The PDK used here is IHP SG13G2 with a modified .lib file: the timing, capacitance and power values were changed, while the .lef, .gds and wire RC files are unchanged. All results below are for the modified .lib, and differ from what the original PDK gives.

File: src/rtl/fifo_wr_arbiter.sv
// Round-robin arbiter giving one requester at a time a burst of up to MAXBURST beats on a shared FIFO write port.
// One IDLE arbitration cycle precedes each burst; wfull stalls the burst in place without a timeout.
module fifo_wr_arbiter #(
  parameter int DSIZE    = 8,
  parameter int NREQ     = 4,
  parameter int MAXBURST = 4
) (
  input  logic                      clk,
  input  logic                      rst,
  input  logic [NREQ-1:0]           req,
  input  logic [NREQ*DSIZE-1:0]     req_data,
  input  logic                      wfull,
  output logic [NREQ-1:0]           ack,
  output logic                      winc,
  output logic [DSIZE-1:0]          wdata,
  output logic [$clog2(NREQ)-1:0]   owner,
  output logic                      busy,
  output logic                      burst_end
);

  localparam int OW = $clog2(NREQ);

  typedef enum logic {IDLE, BURST} state_t;

  state_t          state, state_nxt;
  logic [OW-1:0]   last_owner, last_owner_nxt, owner_nxt, pick;
  logic [3:0]      beat_cnt, beat_cnt_nxt;
  logic            found;
  logic [DSIZE-1:0] slot [NREQ];

  for (genvar i = 0; i < NREQ; i++) begin : g_slot
    assign slot[i] = req_data[i*DSIZE +: DSIZE];
  end

  // Scan starts just after the previous grant holder so every requester gets a turn.
  always_comb begin : rr_pick
    pick  = '0;
    found = 1'b0;
    for (int k = 1; k <= NREQ; k++) begin
      if (!found && req[OW'((int'(last_owner) + k) % NREQ)]) begin
        found = 1'b1;
        pick  = OW'((int'(last_owner) + k) % NREQ);
      end
    end
  end

  // Gating with rst keeps a beat from being written in the cycle reset hits.
  always_comb begin : outputs
    winc      = 1'b0;
    ack       = '0;
    wdata     = '0;
    busy      = 1'b0;
    burst_end = 1'b0;
    if (!rst && state == BURST) begin
      busy      = 1'b1;
      wdata     = slot[owner];
      winc      = req[owner] & ~wfull;
      ack       = winc ? (NREQ'(1) << owner) : '0;
      burst_end = ~req[owner] | (winc & (beat_cnt == 4'(MAXBURST - 1)));
    end
  end

  always_comb begin : next_state
    state_nxt      = state;
    owner_nxt      = owner;
    last_owner_nxt = last_owner;
    beat_cnt_nxt   = beat_cnt;
    case (state)
      IDLE: begin
        if (found) begin
          state_nxt      = BURST;
          owner_nxt      = pick;
          last_owner_nxt = pick;
          beat_cnt_nxt   = '0;
        end
      end
      BURST: begin
        if (winc)      beat_cnt_nxt = beat_cnt + 4'd1;
        if (burst_end) state_nxt    = IDLE;
      end
      default: state_nxt = IDLE;
    endcase
  end

  always_ff @(posedge clk or posedge rst) begin
    if (rst) begin
      state      <= IDLE;
      owner      <= '0;
      last_owner <= OW'(NREQ - 1);
      beat_cnt   <= '0;
    end else begin
      state      <= state_nxt;
      owner      <= owner_nxt;
      last_owner <= last_owner_nxt;
      beat_cnt   <= beat_cnt_nxt;
    end
  end

endmodule

File: config.mk
export PLATFORM = ihp-sg13g2
export DESIGN_NAME = fifo_wr_arbiter
export DESIGN_NICKNAME = d
export VERILOG_FILES = /design/src/rtl/fifo_wr_arbiter.sv
export SDC_FILE = /design/constraint.sdc
export NUM_CORES = 1
export LEC_CHECK = 0
export ABC_CLOCK_PERIOD_IN_PS = 1000
export BUFFER_PORTS_ARGS = -buffer_cell sg13g2_buf_2
export CAP_MARGIN = 5
export CELL_PAD_IN_SITES_DETAIL_PLACEMENT = 1
export CELL_PAD_IN_SITES_GLOBAL_PLACEMENT = 1
export CORE_MARGIN = 20
export CORE_UTILIZATION = 32
export DETAILED_ROUTE_END_ITERATION = 6
export LIB_FILES = /design/modified/sg13g2_stdcell_typ_1p20V_25C.lib
export PLACE_DENSITY_LB_ADDON = 0.1
export SLEW_MARGIN = 20
export SYNTH_ARGS = -nofsm -noshare
export SYNTH_HDL_FRONTEND = slang
export SYNTH_SLANG_ARGS = --single-unit
File: constraint.sdc
create_clock -name clk -period 1 [get_ports clk]
set_input_delay 0.1 -clock clk [delete_from_list [all_inputs] [get_ports clk]]
set_output_delay 0.1 -clock clk [all_outputs]
set_load 0.01 [all_outputs]
File: ihp-sg13g2_excerpts/config.mk
# Some lines of ihp-sg13g2/config.mk
# The design's config.mk overrides what is set with ?=.
export DONT_USE_CELLS += \
sg13g2_lgcp_1 \
sg13g2_sighold \
sg13g2_slgcp_1 \
sg13g2_dfrbp_2
export IO_PLACER_V ?= Metal2
export IO_PLACER_H ?= Metal3
export CORE_MARGIN ?= 17.5
export PLACE_DENSITY ?= 0.65
export MIN_ROUTING_LAYER    ?= Metal2
export MAX_ROUTING_LAYER    ?= Metal5
File: ihp-sg13g2_excerpts/tech.lef
# Some lines of ihp-sg13g2/lef/sg13g2_tech.lef
LAYER Metal2
  TYPE ROUTING ;
  DIRECTION VERTICAL ;
  PITCH 0.48 ;
  WIDTH 0.20 ;
END Metal2
LAYER Metal3
  TYPE ROUTING ;
  DIRECTION HORIZONTAL ;
  PITCH 0.42 ;
  WIDTH 0.20 ;
END Metal3
LAYER Metal4
  TYPE ROUTING ;
  DIRECTION VERTICAL ;
  PITCH 0.48 ;
  WIDTH 0.20 ;
END Metal4
LAYER Metal5
  TYPE ROUTING ;
  DIRECTION HORIZONTAL ;
  PITCH 0.42 ;
  WIDTH 0.20 ;
END Metal5
# Some lines of ihp-sg13g2/lef/sg13g2_stdcell.lef
SITE CoreSite
  CLASS CORE ;
  SIZE 0.48 BY 3.78 ;
END CoreSite
File: ihp-sg13g2_excerpts/setRC.tcl
# Some lines of ihp-sg13g2/setRC.tcl
# kohm/um and pF/um, for estimates until the routed wires are extracted.
set_layer_rc -layer Metal2 -resistance 2.53519E-03 -capacitance 1.69121E-04
set_layer_rc -layer Metal3 -resistance 1.54329E-03 -capacitance 1.82832E-04
set_layer_rc -layer Metal4 -resistance 6.31424E-04 -capacitance 1.66454E-04
set_layer_rc -layer Metal5 -resistance 6.84051E-04 -capacitance 8.57431E-05
set_wire_rc -signal -resistance 2.07259E-03 -capacitance 1.73072E-04
set_wire_rc -clock -resistance 2.48603E-03 -capacitance 1.44812E-04
File: ihp-sg13g2_excerpts/modified/cells.lib
/* modified .lib: these are not the original PDK's values */
/* An excerpt, not the whole library; the values are the modified ones that the flow read. Cells:
   for some kinds of gate, the type with the most instances after synthesis of run 1. Some cells of
   the worst setup path after synthesis of run 1 are included. Delay tables are given for some arcs
   of that path, cut to the rows and columns near its slews and loads. Where several tables fit an
   arc's edges, the slowest sets its delay; tables that set no delay on this path are left out.
   Further tables are examples, with their first few index points only. Other cells, attributes and
   tables are omitted. */
/* /design/modified/sg13g2_stdcell_typ_1p20V_25C.lib (modified) */
library (sg13g2_stdcell_typ_1p20V_25C) {
  delay_model : table_lookup;
  capacitive_load_unit (1,pf);
  leakage_power_unit : "1pW";
  time_unit : "1ns";
  voltage_unit : "1V";
  nom_voltage : 1.2;
  power_lut_template (POWER_7x7ds1) {
    variable_1 : input_transition_time;
    variable_2 : total_output_net_capacitance;
  }
  lu_table_template (TIMING_DELAY_7x7ds1) {
    variable_1 : input_net_transition;
    variable_2 : total_output_net_capacitance;
  }
  power_lut_template (passive_POWER_7x1ds1) {
    variable_1 : input_transition_time;
  }
  cell (sg13g2_a21oi_1) {
    area : 9.072;
    cell_leakage_power : 65.2519;
    pin (Y) {
      direction : "output";
      function : "!((A1*A2)+B1)";
      max_capacitance : 0.3;
      timing () {
        related_pin : "A2";
        timing_sense : negative_unate;
        timing_type : combinational;
        cell_rise (TIMING_DELAY_7x7ds1) {
          index_1 ("0.0186, 0.0966");
          index_2 ("0.001, 0.0234");
          values ( \
            "0.0313189, 0.106277", \
            "0.047381, 0.125193" \
          );
        }
      }
    }
    pin (A1) {
      direction : "input";
      capacitance : 0.00385782;
      rise_capacitance : 0.00382198;
      fall_capacitance : 0.00389366;
    }
    pin (A2) {
      direction : "input";
      capacitance : 0.00390335;
      rise_capacitance : 0.00396265;
      fall_capacitance : 0.00384404;
    }
    pin (B1) {
      direction : "input";
      capacitance : 0.00368421;
      rise_capacitance : 0.00377446;
      fall_capacitance : 0.00359397;
    }
  }
  cell (sg13g2_and2_1) {
    area : 9.072;
    cell_leakage_power : 78.4377;
    pin (X) {
      direction : "output";
      function : "(A*B)";
      max_capacitance : 0.3;
      timing () {
        related_pin : "A";
        timing_sense : positive_unate;
        timing_type : combinational;
        cell_rise (TIMING_DELAY_7x7ds1) {
          index_1 ("0.0186, 0.0966");
          index_2 ("0.001, 0.0234");
          values ( \
            "0.0377896, 0.0769967", \
            "0.0561377, 0.0958996" \
          );
        }
      }
      internal_power () {
        related_pin : "B";
        rise_power (POWER_7x7ds1) {
          index_1 ("0.0186, 0.0966");
          index_2 ("0.001, 0.0234");
          values ( \
            "0.00754897, 0.00793777", \
            "0.0073108, 0.00765885" \
          );
        }
      }
    }
    pin (A) {
      direction : "input";
      capacitance : 0.00355958;
      rise_capacitance : 0.00356212;
      fall_capacitance : 0.00355704;
    }
    pin (B) {
      direction : "input";
      capacitance : 0.00355057;
      rise_capacitance : 0.0036253;
      fall_capacitance : 0.00347584;
    }
  }
  cell (sg13g2_buf_1) {
    area : 7.2576;
    cell_leakage_power : 54.0553;
    pin (X) {
      direction : "output";
      function : "A";
      max_capacitance : 0.3;
    }
    pin (A) {
      direction : "input";
      capacitance : 0.00307821;
      rise_capacitance : 0.00311811;
      fall_capacitance : 0.00303831;
    }
  }
  cell (sg13g2_buf_4) {
    area : 14.5152;
    pin (X) {
      direction : "output";
      function : "A";
      max_capacitance : 1.2;
      timing () {
        related_pin : "A";
        timing_sense : positive_unate;
        timing_type : combinational;
        cell_fall (TIMING_DELAY_7x7ds1) {
          index_1 ("0.0186, 0.0966");
          index_2 ("0.001, 0.0936");
          values ( \
            "0.0387157, 0.0785205", \
            "0.061904, 0.102334" \
          );
        }
      }
    }
    pin (A) {
      direction : "input";
      capacitance : 0.00503492;
      rise_capacitance : 0.00524851;
      fall_capacitance : 0.00482135;
    }
  }
  cell (sg13g2_dfrbpq_1) {
    area : 48.9888;
    cell_leakage_power : 204.206;
    pin (Q) {
      direction : "output";
      function : "IQ";
      max_capacitance : 0.3;
      timing () {
        related_pin : "CLK";
        timing_sense : non_unate;
        timing_type : rising_edge;
        cell_rise (TIMING_DELAY_7x7ds1) {
          index_1 ("0.0186, 0.0966, 0.174");
          index_2 ("0.039, 0.0648");
          values ( \
            "0.238385, 0.303068", \
            "0.272821, 0.337181", \
            "0.295804, 0.360155" \
          );
        }
      }
    }
    pin (CLK) {
      direction : "input";
      capacitance : 0.00290816;
      rise_capacitance : 0.00311782;
      fall_capacitance : 0.00266357;
      internal_power () {
        rise_power (passive_POWER_7x1ds1) {
          index_1 ("0.0186, 0.0966, 0.174");
          values ( \
            "0.0162388, 0.0156709, 0.0157097" \
          );
        }
      }
    }
    pin (D) {
      direction : "input";
      capacitance : 0.0014906;
      rise_capacitance : 0.00148001;
      fall_capacitance : 0.00150121;
    }
    pin (RESET_B) {
      direction : "input";
      capacitance : 0.00534099;
      rise_capacitance : 0.00535142;
      fall_capacitance : 0.0053323;
    }
    ff (IQ,IQN) {
      clear : "RESET_B'";
      clocked_on : "CLK";
      next_state : "D";
    }
  }
  cell (sg13g2_inv_1) {
    area : 5.4432;
    cell_leakage_power : 33.3917;
    pin (Y) {
      direction : "output";
      function : "!(A)";
      max_capacitance : 0.3;
      timing () {
        related_pin : "A";
        timing_sense : negative_unate;
        timing_type : combinational;
        cell_rise (TIMING_DELAY_7x7ds1) {
          index_1 ("0.0186, 0.0966, 0.174");
          index_2 ("0.001, 0.0234, 0.039");
          values ( \
            "0.0176856, 0.0730113, 0.110198", \
            "0.0342567, 0.109546, 0.148214", \
            "0.042535, 0.138486, 0.181664" \
          );
        }
      }
    }
    pin (A) {
      direction : "input";
      capacitance : 0.0026954;
      rise_capacitance : 0.00274405;
      fall_capacitance : 0.00264677;
    }
  }
  cell (sg13g2_mux4_1) {
    area : 38.1024;
    cell_leakage_power : 358.031;
    pin (X) {
      direction : "output";
      function : "(A0*(!S0*!S1))+(A1*(S0*!S1))+(A2*(!S0*S1))+(A3*(S0*S1))";
      max_capacitance : 0.3;
      timing () {
        related_pin : "S0";
        timing_sense : positive_unate;
        timing_type : combinational;
        when : "(!A2 * A3 * S1)";
        cell_rise (TIMING_DELAY_7x7ds1) {
          index_1 ("0.0966, 0.174, 0.3294");
          index_2 ("0.001, 0.0234");
          values ( \
            "0.122137, 0.184449", \
            "0.144424, 0.207965", \
            "0.177811, 0.244406" \
          );
        }
      }
      internal_power () {
        related_pin : "S1";
        rise_power (POWER_7x7ds1) {
          index_1 ("0.0186, 0.0966, 0.174");
          index_2 ("0.001, 0.0234");
          values ( \
            "0.0104111, 0.0108299", \
            "0.0108218, 0.0113292", \
            "0.0112025, 0.0115863" \
          );
        }
      }
    }
    pin (A0) {
      direction : "input";
      capacitance : 0.00381189;
      rise_capacitance : 0.00387146;
      fall_capacitance : 0.00375232;
    }
    pin (A1) {
      direction : "input";
      capacitance : 0.00378084;
      rise_capacitance : 0.00383675;
      fall_capacitance : 0.00372495;
    }
    pin (A2) {
      direction : "input";
      capacitance : 0.00381004;
      rise_capacitance : 0.00386724;
      fall_capacitance : 0.00375284;
    }
    pin (A3) {
      direction : "input";
      capacitance : 0.00389465;
      rise_capacitance : 0.00395024;
      fall_capacitance : 0.00383904;
    }
    pin (S0) {
      direction : "input";
      capacitance : 0.0113008;
      rise_capacitance : 0.013468;
      fall_capacitance : 0.00913365;
    }
    pin (S1) {
      direction : "input";
      capacitance : 0.00687473;
      rise_capacitance : 0.00695042;
      fall_capacitance : 0.00679904;
    }
  }
  cell (sg13g2_nand3_1) {
    area : 9.072;
    cell_leakage_power : 50.5672;
    pin (Y) {
      direction : "output";
      function : "!(A*B*C)";
      max_capacitance : 0.3;
      timing () {
        related_pin : "B";
        timing_sense : negative_unate;
        timing_type : combinational;
        cell_fall (TIMING_DELAY_7x7ds1) {
          index_1 ("0.0186, 0.0966");
          index_2 ("0.001, 0.0234");
          values ( \
            "0.0351878, 0.124504", \
            "0.0523386, 0.147223" \
          );
        }
      }
    }
    pin (A) {
      direction : "input";
      capacitance : 0.00385889;
      rise_capacitance : 0.00390709;
      fall_capacitance : 0.00381069;
    }
    pin (B) {
      direction : "input";
      capacitance : 0.00403272;
      rise_capacitance : 0.00417398;
      fall_capacitance : 0.00389145;
    }
    pin (C) {
      direction : "input";
      capacitance : 0.00399209;
      rise_capacitance : 0.00415434;
      fall_capacitance : 0.00382984;
    }
  }
  cell (sg13g2_nor3_1) {
    area : 9.072;
    cell_leakage_power : 48.4929;
    pin (Y) {
      direction : "output";
      function : "!(A+B+C)";
      max_capacitance : 0.3;
      timing () {
        related_pin : "A";
        timing_sense : negative_unate;
        timing_type : combinational;
        cell_rise (TIMING_DELAY_7x7ds1) {
          index_1 ("0.0186, 0.0966");
          index_2 ("0.001, 0.0234, 0.039");
          values ( \
            "0.0422216, 0.151581, 0.226678", \
            "0.056287, 0.166641, 0.241974" \
          );
        }
      }
    }
    pin (A) {
      direction : "input";
      capacitance : 0.00286043;
      rise_capacitance : 0.00282162;
      fall_capacitance : 0.00289923;
    }
    pin (B) {
      direction : "input";
      capacitance : 0.00287115;
      rise_capacitance : 0.00286202;
      fall_capacitance : 0.00288029;
    }
    pin (C) {
      direction : "input";
      capacitance : 0.00275382;
      rise_capacitance : 0.00282737;
      fall_capacitance : 0.00268027;
    }
  }
  cell (sg13g2_o21ai_1) {
    area : 9.072;
    cell_leakage_power : 54.4552;
    pin (Y) {
      direction : "output";
      function : "!((A1+A2)*B1)";
      max_capacitance : 0.3;
      timing () {
        related_pin : "A1";
        timing_sense : negative_unate;
        timing_type : combinational;
        cell_rise (TIMING_DELAY_7x7ds1) {
          index_1 ("0.0186, 0.0966, 0.174");
          index_2 ("0.001, 0.0234");
          values ( \
            "0.0634994, 0.212446", \
            "0.0905809, 0.24323", \
            "0.10819, 0.269577" \
          );
        }
      }
    }
    pin (A1) {
      direction : "input";
      capacitance : 0.00472017;
      rise_capacitance : 0.00484985;
      fall_capacitance : 0.00459049;
    }
    pin (A2) {
      direction : "input";
      capacitance : 0.00467684;
      rise_capacitance : 0.00493856;
      fall_capacitance : 0.00441512;
    }
    pin (B1) {
      direction : "input";
      capacitance : 0.00449348;
      rise_capacitance : 0.00461947;
      fall_capacitance : 0.0043675;
    }
  }
  cell (sg13g2_or3_1) {
    area : 12.7008;
    cell_leakage_power : 59.7423;
    pin (X) {
      direction : "output";
      function : "(A+B+C)";
      max_capacitance : 0.3;
      timing () {
        related_pin : "B";
        timing_sense : positive_unate;
        timing_type : combinational;
        cell_fall (TIMING_DELAY_7x7ds1) {
          index_1 ("0.0186, 0.0966");
          index_2 ("0.001, 0.0234, 0.039");
          values ( \
            "0.0807074, 0.127949, 0.151788", \
            "0.0984514, 0.145862, 0.169958" \
          );
        }
      }
    }
    pin (A) {
      direction : "input";
      capacitance : 0.00358004;
      rise_capacitance : 0.00359464;
      fall_capacitance : 0.00356545;
    }
    pin (B) {
      direction : "input";
      capacitance : 0.00348813;
      rise_capacitance : 0.00353884;
      fall_capacitance : 0.00343741;
    }
    pin (C) {
      direction : "input";
      capacitance : 0.00331625;
      rise_capacitance : 0.00344916;
      fall_capacitance : 0.00318336;
    }
  }
}
The following results are with the modified .lib, not the original.
### The excerpt's cells in the synthesized netlist of run 1

Instances and area:

| cell | number | area (um^2) |
|---|---|---|
| and2_1 | 10 | 90.7 |
| dfrbpq_1 | 9 | 440.9 |
| mux4_1 | 9 | 342.9 |
| a21oi_1 | 8 | 72.6 |
| inv_1 | 8 | 43.5 |
| nor3_1 | 6 | 54.4 |
| o21ai_1 | 6 | 54.4 |
| nand3_1 | 5 | 45.4 |
| or3_1 | 3 | 38.1 |
| buf_1 | 2 | 14.5 |
| buf_4 | 1 | 14.5 |
| other types (9) | 19 | 185.0 |
| total | 86 | 1,397.0 |

### Worst setup path after synthesis of run 1, arc by arc

No wires, ideal clock.

| start of the path | value |
|---|---|
| path type | reg2reg |
| clock arrival at the launching flip-flop | 0.0000 ns |

Arcs:

| cell | arc | transitions | input transition (ns) | load (pF) | cell delay (ns) | arrival at the output (ns) |
|---|---|---|---|---|---|---|
| dfrbpq_1 | CLK to Q | rise to rise | 0.0000 | 0.0406 | 0.2341 | 0.2341 |
| mux4_1 | S0 to X | rise to rise | 0.1546 | 0.0130 | 0.1727 | 0.4068 |
| nand3_1 | B to Y | rise to fall | 0.0575 | 0.0094 | 0.0783 | 0.4851 |
| buf_4 | A to X | fall to fall | 0.0683 | 0.0331 | 0.0674 | 0.5526 |
| or3_1 | B to X | fall to fall | 0.0254 | 0.0038 | 0.0883 | 0.6408 |
| a21oi_1 | A2 to Y | fall to rise | 0.0234 | 0.0015 | 0.0339 | 0.6747 |

| end of the path | value |
|---|---|
| data arrival time | 0.6747 ns |
| required time | 0.8941 ns |
| setup slack | 0.2193 ns |

The following results are with the modified .lib, not the original.
==> results of run 1 <==
-- power groups by stage --
stage	Combinational, mW	Clock [mW]	Sequential (mW)
6_report	1.30	0.164	1.05
5_1_grt	1.39	0.177	1.07
4_1_cts	1.30	0.164	1.05
3_5_place_dp	1.30	0	1.06
3_3_place_gp	1.28	0	1.06
2_1_floorplan	0.942	0	1.07
-- logic make-up after synthesis --
group           count (synthesis)
compound gates                 21
buf+inv                        12
mux                             9
simple gates                   35
flops                           9
-- layer usage --
layer	GRT usage, %	vias up
Metal4	0	0
Metal3	7.18	2
Metal5	0	-
Metal1	-	455
Metal2	14.0	358
-- critical path: cells and delay by family, from the launching register on --
kind          cells  cell delay [ps]
buf+inv           3              290
flops             1              190
mux               1              180
simple gates      1               40
-- per-stage QoR --
stage / hold slack [ps] / setup WS (ps)
global route: 198 / 33.7
global placement: 270 / 64.0
detailed placement: 274 / 49.7
CTS: 188 / 33.2
floorplan: 232 / 219
finish: 189 / 82.9
-- sequential cells by signal, indices dropped and copies added (netlist names) --
signal	cells
beat_cnt	4
owner	2
last_owner	2
state	1
-- placed cells by master, fill, tap and decap left out, types with 2 or more instances in the layout --
cell type,Yosys,layout
nand2_1,2,2
nor3_1,6,6
o21ai_1,6,6
dfrbpq_1,9,9
and2_1,10,10
mux4_1,9,9
buf_2,1,59
nor2b_1,2,2
buf_1,2,6
nand3_1,5,5
or3_1,3,3
nor2_1,4,4
inv_1,8,8
a22oi_1,2,2
a21o_1,5,5
a21oi_1,8,8
-- path summary, 6_finish.rpt --
| path | from | endpoint | slack (ps) | cells past startpoint |
|---|---|---|---|---|
| max | owner[0] | wdata[7] | 80 | 5 |
| min | rst | beat_cnt[1] | 190 | 2 |
| max reg2reg | owner[0] | beat_cnt[3] | 140 | 5 |
| min reg2reg | beat_cnt[3] | beat_cnt[3] | 280 | 2 |
| max in group asynchronous | rst | beat_cnt[3] | 620 | 3 |
| min in group clk | wfull | beat_cnt[1] | 200 | 4 |
-- synth_stat cells (3+ instances only) --
| cell type | n | share of area [%] |
|---|---|---|
| a21o_1 | 5 | 4.5 |
| a21oi_1 | 8 | 5.2 |
| and2_1 | 10 | 6.5 |
| dfrbpq_1 | 9 | 32 |
| inv_1 | 8 | 3.1 |
| mux4_1 | 9 | 25 |
| nand3_1 | 5 | 3.2 |
| nor2_1 | 4 | 2.1 |
| nor3_1 | 6 | 3.9 |
| o21ai_1 | 6 | 3.9 |
| or3_1 | 3 | 2.7 |
-- area by class of cell --
class,count,area (µm²)
fillers,298,2020
multi-input cells,65,875
repair buffers,62,559
flip-flops and latches,9,441
inverters,8,43.5
clock buffers,4,34.5
-- what timing repair did --
| action | 4_1_cts | 5_1_grt |
|---|---|---|
| gates resized for setup | 1 | 1 |
| endpoints found under the setup margin | 6 | 6 |
| setup buffers | 0 | 0 |
==> results.txt, run 1 <==
The run finished with clean final reports. The number of buffer cells added on primary ports is 55. The number of antenna violations at the first check in global routing is 0. After Yosys synthesis, XOR and XNOR cells account for 0% of the synthesized area. The number of non-filler instances in the completed layout is roughly 150.

The final period demand of the worst path came out at 917 ps. The sequential cell area fraction in the yosys report is around a third. The total power density per cell area is about 1300 mW/mm². The register bit total from synthesis is 9. The leakage component of the power came out at roughly 59 nW. Dividing the detail-routed wire length by the instance count gives 28.6 µm. For this run, the number of Yosys warnings is 1.

Averaged over all synthesized cells, the footprint is approximately 16 µm². The clock input transition at the sequential cells of the worst setup and hold paths is about 40 ps. The synthesis-to-layout area growth is 39.7%. The simple-gate share of the synthesized area is a little under a quarter. The sum of Metal4 wire segment lengths after detailed routing is approximately 5 µm.

In this run the number of H-tree levels came out at 1. The actual slew at the worst max-slew pin came out at 162 ps. After floorplanning, the core was sized to cover about 0.0040 mm². The detailed placer's ending HPWL is approximately 3600 µm. The combinational power share is between 50% and 60%. The average via count per standard cell came out at 5.51. The synthesized netlist devotes 15.2% of its cell area to compound gates. The portion of netlist area occupied by mux cells came out at 24.5%. The Metal2 routed wirelength after detailed routing came out at about 2600 µm. The worst slew margin relative to its limit is around 94%. TritonCTS built the clock tree.

The number of nets handed over by synthesis was roughly 130. The share of total power dissipated in the clock network is roughly 6.5%. The slowest stage of the critical path is the dfrbpq_1 cell. The final-report max-slew violation count is 0. The type of the worst setup path is flop to output port. In this run the clock root is driven by a buf_2. The count of cell types in the netlist is 20.

The vertical die dimension is 106 µm. The aggregate routed wire length is between 4000 and 5000 µm. The final number of hold-violating endpoints came out at 0. The number of max-fanout violations in the final report came out at 0. The detail route stage leaves a number of antenna-violating nets equal to 0.

Walking the worst path, the cells encountered are buf_1 -> buf_4 -> mux4_1 -> and2_1 -> buf_2. The post-place instance area came out at around 0.0019 mm². The total overflow reported by the global router came out at 0.

The count of maximum capacitance violations came out at 0. In the final layout, the share of cells above drive strength 1 is approximately two fifths. The final cell area excluding filler cells came out at slightly below 0.002 mm². The final estimated routing congestion in global placement is between 0.5 and 0.6.

After detailed routing, the Metal3 layer carries around 1600 µm of wire. The count of routing violations after the opening detailed-route iteration came out at 25. The most used flip-flop cell after synthesis is dfrbpq_1. The worst setup path is captured at an output port. The effective utilization at floorplan came out at approximately a third. The wire length of the first global-routing pass came out at roughly 6000 µm. In this run the core area contains 16 standard-cell rows. Setup total negative slack on the finished layout was measured at 0 ps. The final critical-path share of the clock period came out at approximately nine tenths. In this design, the stage delay of the slowest critical-path cell is approximately 190 ps. The via count of the first global-routing pass is a little under 900. The worst IR drop on VDD is ~0.013 V.

The final total power is approximately 2.5 mW. The DRC violation count after routing came out at 0. The die span in x came out at approximately 110 µm. The pin count of the biggest net entering global routing is 9. The count of hold-fix buffers inserted at cts is 0. The dominant combinational cell family by area after synthesis is multiplexers.

Of all nets on the critical path, the largest fanout is 7. Setup repair after global routing left no endpoint under its margin. 56 I/O pins were placed.

The worst setup path is launched from a flop. The cell count after synthesis is between 80 and 90. The utilization of the core after routing is between 40% and 50%. The arrival time of data at the critical path endpoint came out at just over 800 ps. The switching power came out at roughly 0.7 mW.

The clock sink count came out at 9. The detailed-router iteration count before antenna repair came out at 4. Setup violations remaining at the end of the flow were counted as 0.

Of the total power, the share spent switching nets is around 28%. The worst hold path belongs to the class primary input to async pin. At the worst endpoint, the required time is roughly 900 ps. The final net count is 188. TritonCTS created 3 clock buffers. In the global route stage, overall resource usage came out at approximately 5%. The share of total power in sequential cells came out at between 40% and 50%.

Based on the critical path, the design can be clocked at up to approximately 1100 MHz. The die footprint came out at approximately 0.011 mm². The design received a total of 0 well taps at floorplan.

In this run the deepest clock path goes through 2 buffers. 0 antenna diodes ended up in the layout. The synthesized netlist occupies a cell area of between 0.001 and 0.0015 mm². The total placed cells including tap cells came out at roughly 140. The uppermost layer routed is Metal4. The worst-skew pair later-pin latency came out at roughly 100 ps. The routed layout has roughly 800 vias. The setup skew after layout came out at ~2.4 ps. The internal power of the cells totals approximately 1.8 mW.
(Power assumes the default switching activity.)
==> run 2: changes to the inputs <==
ABC_CLOCK_PERIOD_IN_PS = 1200   (was 1000)
CAP_MARGIN = not set   (was 5)
CORE_UTILIZATION = 35   (was 32)
TNS_END_PERCENT = 100   (was not set)
clock period = 1.2 ns   (was 1 ns; I/O delays follow)
The following results are with the modified .lib, not the original.
==> run 2 against run 1 <==
Worst setup slack better by 44 ps; clock skew is 1.2 ps lower; wire length down 1.2%; first-iteration DRC count up 68%; sequential cell count unchanged; global-route usage grew 0.41 points; non-clock buffer count down 1; power shrank 17%.
==> results.txt, run 2 (synthesis results as in run 1) <==
The path class of the tightest hold or removal check is primary input to flop. The setup slack after placement came out at 237 ps. The number of cells upsized or downsized after cts came out at 0. The summed negative setup slack over all endpoints is 0 ps. The worst setup path is launched from a flop. The count of routing violations after the opening detailed-route iteration came out at 42. The slowest library cell on the worst path is mux4_1. The leakage component of the power came out at roughly 54 nW. The final number of hold-violating endpoints came out at 0. The DRC violation count after routing came out at 0. The smallest setup slack after layout is 127 ps. The final-report max-slew violation count came to 0.

The total clock buffers created by CTS is 3. The clock sink count came out at 9. The top achievable clock speed came out at a little over 900 MHz. The share of cells above drive strength 1 is between 30% and 40%. Leaving out fill and tap cells, the most frequent cell in the layout is buf_2. The worst IR drop on VDD is about 0.0058 V. The flow ran to the end, and the final reports show no timing, DRC or antenna violations.

The final total power is 2.08 mW. The largest registers in the layout are beat_cnt x4, last_owner x2, owner x2. The H-tree depth reported by CTS came out at 1.

Once the clock tree was built, the setup fixing pass inserted 0 buffers. The setup skew after layout is roughly 1.2 ps. The synthesis-to-layout area growth is 38.6%. The depth of the most critical reg-to-reg path is 5. The first global-routing pass estimated between 6000 and 7000 µm of wire.

For this configuration, the core starts out at a cell density of between 30% and 40%. The total number of tap cells is 0. The count of hold-fix buffers inserted at cts came out at 0. The clock root buffer master is buf_2. The worst reg-to-reg setup slack is about 260 ps. The vertical die dimension came out at approximately 100 µm. The critical path's most frequent cell is buf_1. The routed via count came out at roughly 840. Dividing the detail-routed wire length by the instance count gives between 20 and 30 µm. Setup repair after global routing left no endpoint under its margin. The all-layer global routing usage is ~5.5%.

In this run the critical register-to-register path is captured at beat_cnt[3]. The capturing instance or port of the critical path is wdata[1]. The pin count of the biggest net entering global routing came out at 9. The via count of the first global-routing pass came out at 895. The total core area came out at 0.00380 mm². The worst path in the final design needs a cycle of ~1100 ps, including I/O delays and setup.

The final critical-path share of the clock period came out at between 80% and 90%. The count of boundary I/O pins is between 50 and 60. The count of maximum capacitance violations is 0. The data required time of the worst path came out at roughly 1100 ps. The number of buffer cells added on primary ports is 55. The diode insertion count for antenna repair is 0. The worst slew margin relative to its limit is 92.1%. The register with the most flip-flops in the final layout is beat_cnt.

In the routed layout, each cell is associated on average with a via count of around 5.7. In this run the power density over the cells is roughly 1100 mW/mm². The final count of negative-setup-slack endpoints came out at 0. The number of nets still failing antenna checks after routing is 0. The number of max-fanout violations in the final report came to 0. The detailed placer's ending HPWL came out at 3650 µm. The arrival time of data at the critical path endpoint came out at 950 ps. The total overflow reported by the global router is 0. TritonCTS built the clock tree. The die footprint came out at 0.0106 mm².

The die is slightly above 100 µm wide. The setup path with the least slack is of type flop to output port. The number of placement rows came out at 16. The kind of capture point of the worst setup path is an output port. The detailed-router iteration count before antenna repair is 4. The filler cells instantiated in the layout total just under 300. Wires add up to roughly 4200 µm. The longest clock path from root to sink contains 2 buffers. The clock input transition at the sequential cells of the worst setup and hold paths is approximately 40 ps. Of all nets on the critical path, the largest fanout is 7.

The flip-flop count of the largest register after layout came out at 4. The number of antenna violations at the first check in global routing came out at 0. Leaving out fill and tap cells, the most frequent cells in the layout are buf_2, and2_1, mux4_1, dfrbpq_1. The reg-to-reg startpoint is owner[1].

The later pin in the worst-skew pair is clocked with a latency of 100 ps. The delay of the slowest critical-path stage came out at 210 ps. The signal on the critical path passes through buf_1 -> buf_1 -> mux4_1 -> and2_1 -> buf_2. The critical path launch point is owner[0]. The final net count is around 190. The actual slew at the worst max-slew pin came out at between 150 and 200 ps. At the end of routability-driven placement, the weighted congestion stood at roughly 0.52.
## run 2: changes by cell type in the layout (fill, tap and decap cells not counted), sizes merged
cell / previous run / this run
buf: 66 / 65
## run 2: final cells by class
cell class	instances	area, µm²	area share [%]
Multi-Input combinational cell	65	875	45.2
Clock buffer	4	34.5	1.78
Timing Repair Buffer	61	543	28.0
Sequential cell	9	441	22.8
Inverter	8	43.5	2.25
## run 2: how the worst min path moves through the flow
stage	start	end	slack, ps	depth (start not counted)
global placement	state	state	270	1
detailed placement	state	state	270	1
floorplan	req[0]	owner[1]	250	4
global route	wfull	beat_cnt[1]	230	4
finish	wfull	beat_cnt[1]	220	4
CTS	wfull	beat_cnt[1]	210	4
## run 2: power breakdown
| group | internal [mW] | switching (mW) |
|---|---|---|
| clock network | 0.0626 | 0.0801 |
| logic | 0.629 | 0.409 |
| registers | 0.799 | 0.0977 |
| total | 1.49 | 0.587 |
## run 2: critical path: cells and delay by family (launching register included)
kind	cells	cell delay, ps
simple gates	1	40
mux	1	210
buf+inv	3	400
flops	1	200
## run 2: metal layers
layer | part of all wire (%) | wire [µm] | global-route usage [%] | up-vias
Metal2 | 62 | 2600 | 15.9 | 379
Metal3 | 37 | 1560 | 7.26 | 6
Metal1 | - | - | - | 454
Metal5 | 0 | 0 | 0 | -
Metal4 | 0.38 | 16 | 0 | 0
## run 2: through the flow
step           utilization [%]  cell area (µm²)  instances  hold WS (ps)
3_5_place_dp              50.0             1900        143           272
2_1_floorplan                -             1400         86           252
6_report                  50.9             1940        147           218
4_1_cts                   50.9             1940        147           214
3_3_place_gp              50.0             1900        143           270
5_1_grt                   50.9             1940        147           225
==> run 3: changes to the inputs <==
GPL_TIMING_DRIVEN = 0   (was not set)
The following results are with the modified .lib, not the original.
==> run 3 against run 2 <==
Register-to-register slack about the same; non-clock buffer count increased by 3; wire length grew 6.3%.
==> results.txt, run 3 (synthesis results as in run 1) <==
The via count of the first global-routing pass came out at just over 900. The total number of tap cells came out at 0. The count of hold-fix buffers inserted at cts is 0. Entering global routing, the biggest net connects 9 pins. The arrival time of data at the critical path endpoint is around 1000 ps. The worst setup path is of the flop to output port kind.

beat_cnt holds more flip-flops than any other register. The top fanout value on the critical path came out at 8. The actual slew at the worst max-slew pin came out at around 220 ps. The final count of negative-setup-slack endpoints is 0.

The final-report max-slew violation count came out at 0. Before antenna repair, the detailed router went through 4 iterations. Including well taps, the total number of placed cells is about 150. The kind of capture point of the worst setup path is an output port. Prior to clock tree synthesis, the placed netlist has a worst setup slack of approximately 200 ps. Wire segments on Metal3 add up to 1600 µm in the final route.

The smallest setup slack after layout is between 80 and 90 ps. Excluding fillers, the count of instances in the completed layout stands at 150. The flip-flop count of the largest register after layout is 4. The leakage component of the power is between 50 and 60 nW.

The DRC violation count after routing came out at 0. The number of buffer cells added on primary ports is 55. The summed negative setup slack over all endpoints came out at 0 ps. The combined flip-flop and latch cell area came out at ~440 µm². The average detailed-routed wire length per instance came out at slightly below 30 µm. The detail route stage leaves a number of antenna-violating nets equal to 0. The number of cells upsized or downsized after cts is 0.

In this run the clock root is driven by a buf_2. The top achievable clock speed is 898 MHz. The run finished with clean final reports. The worst IR drop on VDD came out at approximately 0.0077 V. The worst hold path belongs to the class primary input to flop.

The total power density per cell area is 1080 mW/mm². The clock arrives with 4.25 ps of skew. The total clock buffers created by CTS is 3. The average via count per standard cell is roughly 5.7.

After layout, the minimum clock period comes to 1110 ps. For this design, the slowest cell found on the critical path is dfrbpq_1. The number of placement rows came out at 16. The sum of Metal4 wire segment lengths after detailed routing came out at roughly 33 µm. The count of maximum capacitance violations is 0. The count of buffers added by post-CTS timing repair for setup is 0. The clock sink count is 9. The die footprint is between 0.01 and 0.015 mm². The synthesis-to-layout area growth came out at 40.8%.

The Metal2 routed wirelength after detailed routing came out at around 2800 µm. The diode insertion count for antenna repair came out at 0. Routability-driven placement finished with a final weighted congestion of 0.516. The total core area is around 0.0038 mm². The most common library cell in the layout ignoring fill and taps is buf_2. The data required time of the worst path came out at between 1000 and 1500 ps. The signal on the critical path passes through buf_2 -> buf_1 -> mux4_1 -> and2_1 -> buf_2.

The die is roughly 100 µm wide. The final number of hold-violating endpoints came out at 0. In this run the number of H-tree levels came out at 1. The count of routing violations after the opening detailed-route iteration came out at between 40 and 50. Headroom to the max-slew limit came out at between 90% and 100%. The effective utilization at floorplan is between 30% and 40%.

The delay of the slowest critical-path stage is 250 ps. The number of antenna violations at the first check in global routing came out at 0. The number of max-fanout violations in the final report is 0. Clock latency on the worst-skew pair, taken at its later pin, is 110 ps. The worst setup path is launched from a flop. The count of boundary I/O pins is 56. The utilization of the core after routing is approximately 52%. The detailed placer's ending HPWL came out at 3820 µm.

The final net count is between 150 and 200. In this design, the critical path's most frequently occurring cell is buf_2. The all-layer global routing usage came out at under 10%. The clock input transition at the sequential cells of the worst setup and hold paths came out at approximately 40 ps. The vertical die dimension is 103 µm.

The aggregate routed wire length is 4450 µm. The maximum buffer depth of the clock tree is 2. The wire length of the first global-routing pass is 6700 µm.

Setup repair after global routing left no endpoint under its margin. Leaving out fill and tap cells, the most frequent cells in the layout are buf_2, and2_1, mux4_1, dfrbpq_1. In the final layout, the registers with the most flip-flops are beat_cnt x4, last_owner x2, owner x2. In the final layout, the multi-input gates occupy around 870 µm².

The clock tree from TritonCTS is built. Fill cells in the final layout number 291. The final route contains approximately 850 vias. The final critical-path share of the clock period is between 90% and 100%. The share of cells above drive strength 1 came out at roughly two fifths.

For this run the aggregate overflow at the end of global routing stands at 0.
-- run 3: cell count changes in the layout (fill, tap and decap cells not counted), sizes merged --
cell / before / now
buf: 65 / 68
-- run 3: area by class of cell --
type / instances / share of cell area (%)
Clock buffer: 4 / 1.75
Sequential cell: 9 / 22.4
Timing Repair Buffer: 60 / 27.2
Buffer: 4 / 1.94
Multi-Input combinational cell: 65 / 44.5
Inverter: 8 / 2.21
-- run 3: power by group --
group,total [mW],internal (mW),switching (mW)
Clock,0.144,0.0626,0.0816
Combinational,1.07,0.643,0.431
Sequential,0.898,0.800,0.0983
Total,2.12,1.51,0.611
-- run 3: per-layer routing --
layer   GRT usage (%)  up-vias  part of all wire [%]
Metal5              0        -                     0
Metal2           17.1      384                    63
Metal4              0        0                  0.74
Metal1              -      458                     -
Metal3           7.74       10                    36
-- run 3: path summary, 6_finish.rpt --
check	cells after the start	startpoint	slack, ps	to
min in group asynchronous	2	rst	220	state
worst max register to register	6	owner[0]	250	beat_cnt[3]
worst min-delay path	4	rst	210	beat_cnt[1]
worst max-delay path	5	owner[0]	90	wdata[4]
max in group asynchronous	3	rst	780	owner[0]
worst min register to register	2	beat_cnt[3]	290	beat_cnt[3]
-- run 3: critical path: cells and delay by family (launching register included) --
kind,cells,cell delay (ps)
simple gates,1,60
flops,1,250
mux,1,230
buf+inv,3,350
-- run 3: metrics by stage --
stage | power (mW) | hold slack (ps) | cell area [µm²]
2_1_floorplan | 1.68 | 252 | 1400
3_3_place_gp | 1.93 | 268 | 1900
3_5_place_dp | 1.99 | 273 | 1930
4_1_cts | 2.13 | 201 | 1970
5_1_grt | 2.22 | 202 | 1970
6_report | 2.12 | 206 | 1970
